### src/rtl/arith_pkg.sv
// rtl/arith_pkg.sv - shared state encoding and width helper for the serial multiplier
//
// Purpose: FSM state type for mul_ser_gen and a constant-foldable clog2
//          used to size the iteration counter.
// Ports:   none (package).

package arith_pkg;

  typedef enum logic [1:0] {
    IDLE = 2'd0,
    RUN  = 2'd1,
    DONE = 2'd2
  } state_t;

  function automatic int clog2(input int v);
    int r;
    r = 0;
    for (int i = 0; i < 32; i++) begin
      if ((1 << r) < v) r = r + 1;
    end
    return r;
  endfunction

endpackage

### src/rtl/mul_ser_addsub.sv
// rtl/mul_ser_addsub.sv - registered accumulator stage: p <= 0, p + t, p - t or hold
//
// Purpose: partial-product accumulator of the serial multiplier. Pure datapath;
//          the caller decides when to clear, add or subtract.
// Ports:
//   clk      in  rising-edge clock
//   reset_n  in  asynchronous active-low reset, clears p
//   clr      in  p <= 0 (takes priority over en)
//   en       in  accumulate this cycle
//   sub      in  when en: 1 = subtract t, 0 = add t
//   t        in  W-bit shifted multiplicand
//   p        out W-bit accumulator, arithmetic modulo 2^W

module mul_ser_addsub #(
  parameter int W = 16
) (
  input  logic         clk,
  input  logic         reset_n,
  input  logic         clr,
  input  logic         en,
  input  logic         sub,
  input  logic [W-1:0] t,
  output logic [W-1:0] p
);

  always_ff @(posedge clk or negedge reset_n) begin
    if (!reset_n) begin
      p <= '0;
    end else if (clr) begin
      p <= '0;
    end else if (en) begin
      p <= sub ? (p - t) : (p + t);
    end
  end

endmodule

### src/rtl/mul_ser_gen.sv
// rtl/mul_ser_gen.sv - parametrised serial shift-add multiplier, signed or unsigned per op
//
// Purpose: one partial product per clock, scanning a LSB-first. Result after
//          WA+1 edges from the start-sampling edge; one result per WA+2 cycles.
// Ports:
//   clk      in  rising-edge clock
//   reset_n  in  asynchronous active-low reset
//   start    in  request, sampled only while ready=1
//   tc       in  1 = operands two's complement, 0 = unsigned (captured with start)
//   x        in  WX-bit multiplicand (captured with start)
//   a        in  WA-bit multiplier (captured with start)
//   ready    out high in IDLE only
//   done     out one-cycle pulse when y carries a new product
//   y        out WY-bit product, held until the next done

module mul_ser_gen
  import arith_pkg::*;
#(
  parameter int WX = 8,
  parameter int WA = 8,
  parameter int WY = WX + WA
) (
  input  logic          clk,
  input  logic          reset_n,
  input  logic          start,
  input  logic          tc,
  input  logic [WX-1:0] x,
  input  logic [WA-1:0] a,
  output logic          ready,
  output logic          done,
  output logic [WY-1:0] y
);

  localparam int CW = clog2(WA) + 1;

  state_t        state, state_nxt;
  logic [WA-1:0] a_reg;
  logic          tc_reg;
  logic [WY-1:0] t;
  logic [WY-1:0] p;
  logic [CW-1:0] count;
  logic          last_iter;
  logic          acc_clr;
  logic          acc_en;
  logic          acc_sub;

  assign last_iter = (count == CW'(WA - 1));
  assign ready     = (state == IDLE);

  // Next state and accumulator control. In two's complement the MSB of a
  // carries weight -2^(WA-1), so its partial product is subtracted.
  always_comb begin
    state_nxt = state;
    acc_clr   = 1'b0;
    acc_en    = 1'b0;
    acc_sub   = 1'b0;
    case (state)
      IDLE: begin
        if (start) begin
          state_nxt = RUN;
          acc_clr   = 1'b1;
        end
      end
      RUN: begin
        acc_en  = a_reg[0];
        acc_sub = tc_reg & last_iter;
        if (last_iter) state_nxt = DONE;
      end
      DONE: begin
        state_nxt = IDLE;
      end
      default: begin
        state_nxt = IDLE;
      end
    endcase
  end

  always_ff @(posedge clk or negedge reset_n) begin
    if (!reset_n) begin
      state  <= IDLE;
      a_reg  <= '0;
      tc_reg <= 1'b0;
      t      <= '0;
      count  <= '0;
      y      <= '0;
      done   <= 1'b0;
    end else begin
      state <= state_nxt;
      done  <= (state == DONE);
      if (state == DONE) y <= p;
      case (state)
        IDLE: begin
          if (start) begin
            a_reg  <= a;
            tc_reg <= tc;
            // Sign-extend x in signed mode so shifted copies keep their sign.
            t      <= tc ? {{WA{x[WX-1]}}, x} : {{WA{1'b0}}, x};
            count  <= '0;
          end
        end
        RUN: begin
          a_reg <= a_reg >> 1;
          t     <= t << 1;
          count <= count + CW'(1);
        end
        default: begin
        end
      endcase
    end
  end

  mul_ser_addsub #(
    .W (WY)
  ) u_acc (
    .clk     (clk),
    .reset_n (reset_n),
    .clr     (acc_clr),
    .en      (acc_en),
    .sub     (acc_sub),
    .t       (t),
    .p       (p)
  );

endmodule

### config.mk
export PLATFORM = ihp-sg13g2
export DESIGN_NAME = mul_ser_gen
export DESIGN_NICKNAME = d
export VERILOG_FILES = /design/src/rtl/arith_pkg.sv /design/src/rtl/mul_ser_addsub.sv /design/src/rtl/mul_ser_gen.sv
export SDC_FILE = /design/constraint.sdc
export NUM_CORES = 1
export LEC_CHECK = 0
export BUFFER_PORTS_ARGS = -buffer_cell sg13g2_buf_2
export CAP_MARGIN = 20
export CORE_MARGIN = 20
export CORE_UTILIZATION = 32
export DETAILED_ROUTE_END_ITERATION = 10
export SLEW_MARGIN = 20
export SYNTH_ARGS = -nofsm -noshare
export SYNTH_HDL_FRONTEND = slang
export SYNTH_SLANG_ARGS = --single-unit
### constraint.sdc
create_clock -name clk -period 3 [get_ports clk]
set_input_delay 0.6 -clock clk [delete_from_list [all_inputs] [get_ports clk]]
set_output_delay 0.6 -clock clk [all_outputs]
set_load 0.02 [all_outputs]
==> flow_summary.json, run 1 <==
{
  "final_common_cell": "nand2_1",
  "die_y_um": 198,
  "clock_latency_ps": 300,
  "cts-resized-gates": 0,
  "total_power_mw": 5.11,
  "sw_frac_of_total_pct": 35.2,
  "required_ps": 3170,
  "p_leak_nw": 1010,
  "viasPerCell": 6.65,
  "whs_ps": 281,
  "fmax_mhz": 385,
  "reg_top3": "t x16, u_acc.p x16, y x16",
  "worstPathMaxFanout": 8,
  "metal4WireLength_um": 485,
  "clockRootBuffer": "buf_8",
  "tap-cell-count": 0,
  "clock_skew_ps": 16.8,
  "yosysSeqAreaShare_pct": 39.3,
  "remaining_drc_errors": 0,
  "fin_nets": 644,
  "powerDensity_mw_per_mm2": 570,
  "initial_core_util_pct": 32.7,
  "multi_input_area_mm2": 0.00425,
  "synth-xor-area-share_pct": 3.82,
  "ys_types": 34,
  "hold_viol_final": 0,
  "grt_pass1_wl_mm": 25.0,
  "track_usage_pct": 5.45,
  "p_int_mw": 3.31,
  "io_pins": 38,
  "overflow": 0,
  "tightest_slew_ps": 370,
  "fillers": 1578,
  "routabilityCongestion": 0.495,
  "synth.largest_area_cell": "dfrbpq_1",
  "diodes": 0,
  "firstDrtPassIters": 4,
  "syn_area_per_cell_um2": 14.0,
  "vdd_drop_max_uv": 7540,
  "synth_area_leaders": "dfrbpq_1, o21ai_1, nand2_1, a21oi_1, buf_1",
  "coreArea_mm2": 0.0244,
  "grt_pass1_vias": 4061,
  "postSynthCellCount": 570,
  "cp-end-kind": "flop",
  "synth_compound_area_share_pct": 20.3,
  "drt-wirelength-per-cell_um": 24.9,
  "cts_tree": "built",
  "die_area_mm2": 0.0392,
  "synthesis.nets": 590,
  "hpwl_mm": 12.1,
  "metal3WireLength_mm": 7.21,
  "synth_mux_area_share_pct": 3.64,
  "pre_cts_ws_ps": 492,
  "ctsHoldBuffers": 0,
  "vias": 4136,
  "io_buffers": 37,
  "drt-total-wl_mm": 15.5,
  "htreeDepth": 4,
  "synth_top_area_share_pct": 39.3,
  "final.period_utilization_pct": 86.5,
  "antenna_found_initial": 0,
  "rows": 41,
  "grt_start_max_net_pins": 17,
  "slew-limit-headroom_pct": 85.3,
  "drv.max_cap_violation_count": 0,
  "final_core_util_pct": 36.7,
  "p_clk_share_pct": 21.5,
  "hold_path_class": "flop to flop",
  "mostFrequentLayoutCells": "nand2_1, o21ai_1, dfrbpq_1",
  "final.min_clock_period_ps": 2590,
  "clkTransAtPathRegs_ps": 30,
  "drive_gt1_share_pct": 10.3,
  "seqPwrFrac_pct": 36.3,
  "seqCellArea_mm2": 0.00314,
  "drv_fanout": 1,
  "cp.arrival_ps": 2760,
  "cp-start-kind": "flop",
  "finalMaxSlewViolations": 0,
  "p_sw_mw": 1.80,
  "yosysWarnings": 1,
  "yosys_register_bits": 64,
  "rsz0062_at_grt": "false",
  "postCtsSetupBuffers": 0,
  "clock_sinks": 64,
  "area_growth_pct": 12.4,
  "pwr-share-comb_pct": 42.2,
  "antenna_left": 0,
  "layout_setup_ws_ps": 406,
  "worst-setup-path-type": "flop to flop",
  "synth_area_mm2": 0.00798,
  "status": "finished, violations left",
  "final.setup.tns_ps": 0,
  "cts_buffers": 17,
  "yosys.area_share.simple_pct": 25.5,
  "die_w_um": 198,
  "setup_viol": 0,
  "cts_max_path_buffers": 2,
  "synth_comb_area_leader": "simple AND/OR/NAND/NOR gates",
  "violations": "fanout limit",
  "metal2_length_mm": 7.78,
  "drt_iter0_drc": 222
}
-- Yosys cell counts --
master / instances
nor4_1: 3
a22oi_1: 24
a21oi_2: 1
inv_1: 28
buf_2: 1
nand2_1: 76
xnor2_1: 17
nor4_2: 3
buf_4: 4
nor2b_2: 1
nor3_2: 3
nand3_1: 19
or4_1: 3
a21oi_1: 45
nand2b_1: 9
nand2_2: 1
buf_1: 42
nand3b_1: 5
dfrbpq_1: 64
xor2_1: 4
buf_8: 3
and2_1: 22
mux2_1: 16
or2_1: 6
a21o_1: 17
or3_1: 7
nor3_1: 19
nor2_2: 1
o21ai_1: 68
nand4_1: 6
and3_1: 3
nor2b_1: 8
a221oi_1: 7
nor2_1: 34
-- power by group through the flow --
stage / clock network (mW) / registers, mW / logic [mW]
floorplan: 0 / 1.77 / 1.78
global placement: 0 / 1.86 / 2.05
detailed placement: 0 / 1.87 / 2.13
CTS: 1.12 / 1.86 / 2.14
global route: 1.16 / 1.90 / 2.39
finish: 1.10 / 1.85 / 2.16
-- worst max-delay path, cell delays in order (launching register included) --
cell      delay (ps)
dfrbpq_1         230
nand3_1          230
or3_1            270
buf_1            150
a21oi_1          140
a221oi_1          60
o21ai_1          230
a22oi_1          150
nor4_2           210
buf_1            200
a21oi_1           60
nor4_1           160
nand3b_1         170
nand4_1           90
nand4_1          100
-- per-layer routing --
metal	global-route usage, %	part of all wire (%)	up-vias
Metal2	13.1	50	1902
Metal4	0.0569	3.1	0
Metal3	9.07	47	113
Metal1	-	-	2121
Metal5	0	0	-
-- path summary, 6_finish.rpt --
check	startpoint	endpoint	slack (ps)	cells after the start
worst max register to register	count[0]	u_acc.p[10]	410	14
worst min register to register	a_reg[6]	a_reg[6]	280	2
worst min-delay path	a_reg[6]	a_reg[6]	280	2
max in group asynchronous	reset_n	t[4]	1790	4
worst max-delay path	count[0]	u_acc.p[10]	410	14
min in group asynchronous	reset_n	t[14]	570	1
-- cells by family after synthesis --
kind of cell,Yosys count
AND/OR/NAND/NOR,229
buffers and inverters,78
AO/OA/AOI/OAI,162
multiplexers,16
XOR/XNOR,21
flip-flops,64
-- metrics by stage --
stage	area, µm²	std cells
global placement	8220	605
global route	8970	622
floorplan	7980	570
finish	8970	622
CTS	8970	622
detailed placement	8220	605
-- cell type report --
class / count / share of cell area (%)
Sequential cell: 64 / 35.0
Inverter: 28 / 1.70
Multi-Input combinational cell: 428 / 47.3
Clock buffer: 17 / 8.36
Timing Repair Buffer: 85 / 7.63
(Power assumes the default switching activity.)
==> run 2: changes to the inputs <==
--- a/config.mk
+++ b/config.mk
@@ -8,7 +8,7 @@
 export BUFFER_PORTS_ARGS = -buffer_cell sg13g2_buf_2
 export CAP_MARGIN = 20
 export CORE_MARGIN = 20
-export CORE_UTILIZATION = 32
+export CORE_UTILIZATION = 44
 export DETAILED_ROUTE_END_ITERATION = 10
 export SLEW_MARGIN = 20
 export SYNTH_ARGS = -nofsm -noshare
==> run 2 against run 1 <==
Effect of this change: the run still ends with fanout limit unresolved; sequential power hardly changed; clock-buffer cell count did not move; first-iteration DRC count increased by 4.5%; total power fell by 9.4%; critical path depth is 2 lower; combinational power barely moved; wire length shrank 4.2%; non-clock buffer count increased by 2; final cell count grew 0.32%; clock skew is 9.5 ps lower; die area is 22% lower; clock power shrank 41%; critical endpoint is now u_acc.p[14]; largest cell class unchanged.
==> flow_summary.json, run 2 (synthesis results as in run 1) <==
{
  "viasPerCell": 6.48,
  "metal3WireLength_mm": 7.12,
  "worst-setup-path-type": "flop to flop",
  "rsz0062_at_grt": "false",
  "cts-resized-gates": 0,
  "metal4WireLength_um": 420,
  "p_sw_mw": 1.71,
  "cp.arrival_ps": 2720,
  "dp.cells": 607,
  "initial_core_util_pct": 46.2,
  "seqPwrFrac_pct": 40.0,
  "final_common_cell": "nand2_1",
  "hold_path_class": "flop to flop",
  "antenna_left": 0,
  "coreArea_mm2": 0.0173,
  "holdPathStages": 2,
  "final.setup.tns_ps": 0,
  "tap-cell-count": 0,
  "drive_gt1_share_pct": 10.4,
  "clock_sinks": 64,
  "slowest_stage": "a221oi_1",
  "grt_pass1_vias": 3976,
  "metal2_length_mm": 7.27,
  "reg2reg_from": "t[0]",
  "reg_top3": "t x16, u_acc.p x16, y x16",
  "drt-total-wl_mm": 14.8,
  "p_leak_nw": 582,
  "status": "finished, violations left",
  "postCtsSetupBuffers": 0,
  "cp-end-kind": "flop",
  "cts_tree": "built",
  "htreeDepth": 4,
  "slowest_delay_ps": 350,
  "drt-wirelength-per-cell_um": 23.8,
  "sw_frac_of_total_pct": 36.9,
  "final.period_utilization_pct": 83.7,
  "powerDensity_mw_per_mm2": 537,
  "mostFrequentLayoutCells": "nand2_1, o21ai_1, dfrbpq_1",
  "regToRegSetupSlack_ps": 490,
  "area_growth_pct": 8.14,
  "overflow": 0,
  "clockRootBuffer": "buf_4",
  "routabilityCongestion": 0.501,
  "final.min_clock_period_ps": 2510,
  "drv_fanout": 1,
  "min-delay-start": "a_reg[4]",
  "antenna_found_initial": 0,
  "die_y_um": 175,
  "violations": "fanout limit",
  "fin_nets": 646,
  "firstDrtPassIters": 4,
  "worstHoldEndpoint": "a_reg[4]",
  "tightest_slew_ps": 347,
  "fin_cells": 624,
  "setup_viol": 0,
  "fmax_mhz": 398,
  "rr_worst_depth": 12,
  "diodes": 0,
  "io_pins": 38,
  "cp-start-kind": "flop",
  "vdd_drop_max_uv": 6020,
  "r2r_end": "u_acc.p[14]",
  "highest_layer": "Metal5",
  "remaining_drc_errors": 0,
  "p_clk_share_pct": 13.9,
  "cts_buffers": 17,
  "grt_pass1_wl_mm": 24.3,
  "slew-limit-headroom_pct": 86.2,
  "pwr-share-comb_pct": 46.1,
  "rows": 34,
  "ctsHoldBuffers": 0,
  "vias": 4041,
  "worstPathMaxFanout": 8,
  "clkTransAtPathRegs_ps": 30,
  "finalMaxSlewViolations": 0,
  "hold_viol_final": 0,
  "clock_latency_ps": 330,
  "hpwl_mm": 11.5,
  "cts_max_path_buffers": 2,
  "drv.max_cap_violation_count": 0,
  "required_ps": 3210,
  "die_area_mm2": 0.0305,
  "die_w_um": 175,
  "drt_iter0_drc": 232,
  "p_int_mw": 2.92,
  "io_buffers": 37,
  "track_usage_pct": 6.69,
  "grt_start_max_net_pins": 17,
  "clock_skew_ps": 7.24,
  "path_cells": "or4_1 -> nor4_2 -> nand3_1 -> a221oi_1 -> or2_1 -> o21ai_1 -> nor2b_2 -> a221oi_1 -> o21ai_1 -> xnor2_1 -> a21o_1 -> a21o_1",
  "fillers": 1023,
  "whs_ps": 282
}
-- run 2: changes by cell type in the layout (fill, tap and decap cells not counted), sizes merged --
cell  before  now
buf      102  104
-- run 2: stage by stage --
step	utilization [%]	cell area (µm²)	setup slack, ps	power, mW
2_1_floorplan	-	7980	885	3.56
3_3_place_gp	47.7	8230	598	3.90
3_5_place_dp	47.7	8230	514	3.97
4_1_cts	49.9	8630	486	4.63
5_1_grt	49.9	8630	193	4.98
6_report	49.9	8630	489	4.63
-- run 2: power groups by stage --
stage               Combinational [mW]  Clock (mW)  Sequential (mW)
global route                      2.38       0.700             1.89
global placement                  2.05           0             1.86
detailed placement                2.11           0             1.87
CTS                               2.12       0.663             1.86
floorplan                         1.78           0             1.77
finish                            2.13       0.644             1.85
-- run 2: metal layers --
layer / vias to the layer above / track usage (%)
Metal5: - / 0
Metal4: 2 / 0.0295
Metal1: 2121 / -
Metal3: 92 / 11.4
Metal2: 1826 / 15.8
-- run 2: worst max-delay path, delay by kind of cell (launching register included) --
family / cells / cell delay [ps]
and+or+nand+nor: 5 / 1020
xor gates and xnor gates: 1 / 150
AOI/OAI and AO/OA: 6 / 990
DFF: 1 / 230
-- run 2: layout make-up --
class                   instances  area (µm²)  share of cell area, %
repair buffers                 87         700                   8.12
inverters                      28         152                   1.77
clock buffers                  17         392                   4.54
multi-input cells             428        4250                   49.2
flip-flops and latches         64        3140                   36.3
-- run 2: worst max path at each step --
stage	depth (start not counted)	start	slack (ps)	to
after floorplan	15	count[0]	890	u_acc.p[14]
final	12	t[0]	490	u_acc.p[14]
after global placement	13	count[0]	600	u_acc.p[14]
after detailed placement	12	t[0]	510	u_acc.p[14]
after global routing	12	t[0]	190	u_acc.p[14]
after CTS	12	t[0]	490	u_acc.p[14]
==> run 3: changes to the inputs <==
==> constraint.sdc (replaced) <==
create_clock -name clk -period 2.4 [get_ports clk]
set_input_delay 0.48 -clock clk [delete_from_list [all_inputs] [get_ports clk]]
set_output_delay 0.48 -clock clk [all_outputs]
set_load 0.02 [all_outputs]
==> run 3 against run 2 <==
Effect of this change: the flow still finishes with violations (fanout limit); critical path depth is 5 higher; critical path type unchanged; sequential power is 25% higher; sequential cell count unchanged; clock-buffer cell count unchanged; maximum frequency is 9.8% higher; cell area is 2.9% higher; clock skew decreased by 4.5 ps; hold slack worse by 0.84 ps.
==> flow_summary.json, run 3 (synthesis results as in run 1) <==
{
  "status": "finished, violations left",
  "violations": "fanout limit",
  "slew-limit-headroom_pct": 85.7,
  "clock_skew_ps": 2.74,
  "antenna_left": 0,
  "rsz0062_at_grt": "true",
  "pwr-share-comb_pct": 47.7,
  "grt_pass1_vias": 4087,
  "dp.cells": 614,
  "finalMaxSlewViolations": 0,
  "p_int_mw": 3.75,
  "drive_gt1_share_pct": 11.5,
  "cp-end-kind": "flop",
  "vias": 4178,
  "powerDensity_mw_per_mm2": 669,
  "p_leak_nw": 562,
  "reg_top3": "t x16, u_acc.p x16, y x16",
  "cts_tree": "built",
  "final_common_cell": "nand2_1",
  "drt-total-wl_mm": 15.3,
  "diodes": 0,
  "io_buffers": 37,
  "seqPwrFrac_pct": 38.9,
  "hold_viol_final": 0,
  "grt_pass1_wl_mm": 24.7,
  "routabilityCongestion": 0.501,
  "seqCellArea_mm2": 0.00314,
  "grt_start_max_net_pins": 17,
  "track_usage_pct": 6.78,
  "vdd_drop_max_uv": 5430,
  "ctsHoldBuffers": 0,
  "multi_input_area_mm2": 0.00426,
  "clkTransAtPathRegs_ps": 30,
  "metal4WireLength_um": 546,
  "fillers": 1046,
  "final.period_utilization_pct": 95.3,
  "hold_path_class": "flop to flop",
  "tightest_slew_ps": 358,
  "total_power_mw": 5.94,
  "final.min_clock_period_ps": 2290,
  "sw_frac_of_total_pct": 36.8,
  "drt_iter0_drc": 233,
  "mostFrequentLayoutCells": "nand2_1, buf_1, o21ai_1",
  "metal2_length_mm": 7.63,
  "whs_ps": 281,
  "fin_nets": 674,
  "fmax_mhz": 437,
  "clockRootBuffer": "buf_4",
  "initial_core_util_pct": 46.2,
  "p_clk_share_pct": 13.4,
  "worstPathMaxFanout": 8,
  "area_growth_pct": 11.3,
  "antenna_found_initial": 0,
  "drv.max_cap_violation_count": 0,
  "remaining_drc_errors": 0,
  "cp.arrival_ps": 2490,
  "cts_max_path_buffers": 2,
  "rows": 34,
  "cts_buffers": 17,
  "die_w_um": 175,
  "required_ps": 2600,
  "die_area_mm2": 0.0305,
  "clock_latency_ps": 330,
  "hpwl_mm": 11.6,
  "fin_cells": 652,
  "viasPerCell": 6.41,
  "drt-wirelength-per-cell_um": 23.4,
  "clock_sinks": 64,
  "p_sw_mw": 2.19,
  "tap-cell-count": 0,
  "io_pins": 38,
  "overflow": 0,
  "drv_fanout": 1,
  "firstDrtPassIters": 4,
  "worst-setup-path-type": "flop to flop",
  "metal3WireLength_mm": 7.09,
  "setup_viol": 0,
  "coreArea_mm2": 0.0173,
  "die_y_um": 175,
  "htreeDepth": 4,
  "cp-start-kind": "flop",
  "final_core_util_pct": 51.4
}
[run 3: cell count changes in the layout (fill, tap and decap cells not counted)]
cell,change
a21oi_1,-1
buf_4,+1
nand2b_2,+1
dfrbpq_2,+1
buf_2,+5
buf_8,+1
dfrbpq_1,-1
nand2b_1,-1
buf_1,+21
a21oi_2,+1
[run 3: area by class of cell]
cell class	instances	share of cell area (%)
clock buffer	17	4.42
inverter	28	1.72
multi-input combinational	428	48.0
sequential	64	35.4
timing repair buffer	115	10.5
[run 3: timing repair]
action	in CTS	in global routing
hold endpoints to repair	0	0
endpoints found under the setup margin	1	6
gates cloned	0	0
setup buffers	1	20
gates resized for setup	0	12
pin swaps	1	18
[run 3: metal layers]
metal   share of wire, %  GRT usage (%)  vias up
Metal5                 0              0        -
Metal4               3.6          0.265        0
Metal1                 -              -     2179
Metal3                46           11.4      106
Metal2                50           16.0     1893
[run 3: final timing paths]
| check | slack (ps) | end | depth (start not counted) | from |
|---|---|---|---|---|
| min in group asynchronous | 400 | t[12] | 1 | reset_n |
| hold / removal | 280 | a_reg[6] | 2 | a_reg[6] |
| max in group asynchronous | 1490 | y[6] | 3 | reset_n |
| setup / recovery | 110 | u_acc.p[12] | 17 | count[0] |
| setup reg to reg | 110 | u_acc.p[12] | 17 | count[0] |
| hold reg to reg | 280 | a_reg[6] | 2 | a_reg[6] |
[run 3: power groups by stage]
| stage | sequential [mW] | clock [mW] | combinational [mW] |
|---|---|---|---|
| floorplan | 2.22 | 0 | 2.23 |
| global placement | 2.31 | 0 | 2.59 |
| detailed placement | 2.33 | 0 | 2.66 |
| CTS | 2.31 | 0.821 | 2.67 |
| global route | 2.36 | 0.864 | 3.13 |
| finish | 2.31 | 0.797 | 2.83 |
[run 3: critical path: stages (launching register included)]
cell and delay (ps):
dfrbpq_2 210, nand3_1 160, or3_1 220, nand3_1 100, a221oi_1 110, o21ai_1 200, a22oi_1 140, nor4_2 180
buf_2 160, buf_1 80, buf_1 60, buf_1 70, buf_1 60, a21oi_1 70, xnor2_1 120, o21ai_1 100
nand2_1 70, o21ai_1 40
[run 3: per-stage QoR]
step | area, µm² | worst slack [ps] | TNS [ps]
final | 8870 | 112 | 0
after global routing | 8870 | -56.4 | -111
after CTS | 8680 | 56.3 | 0
after detailed placement | 8280 | 4.40 | 0
after global placement | 8280 | 109 | 0
after floorplan | 7980 | 285 | 0
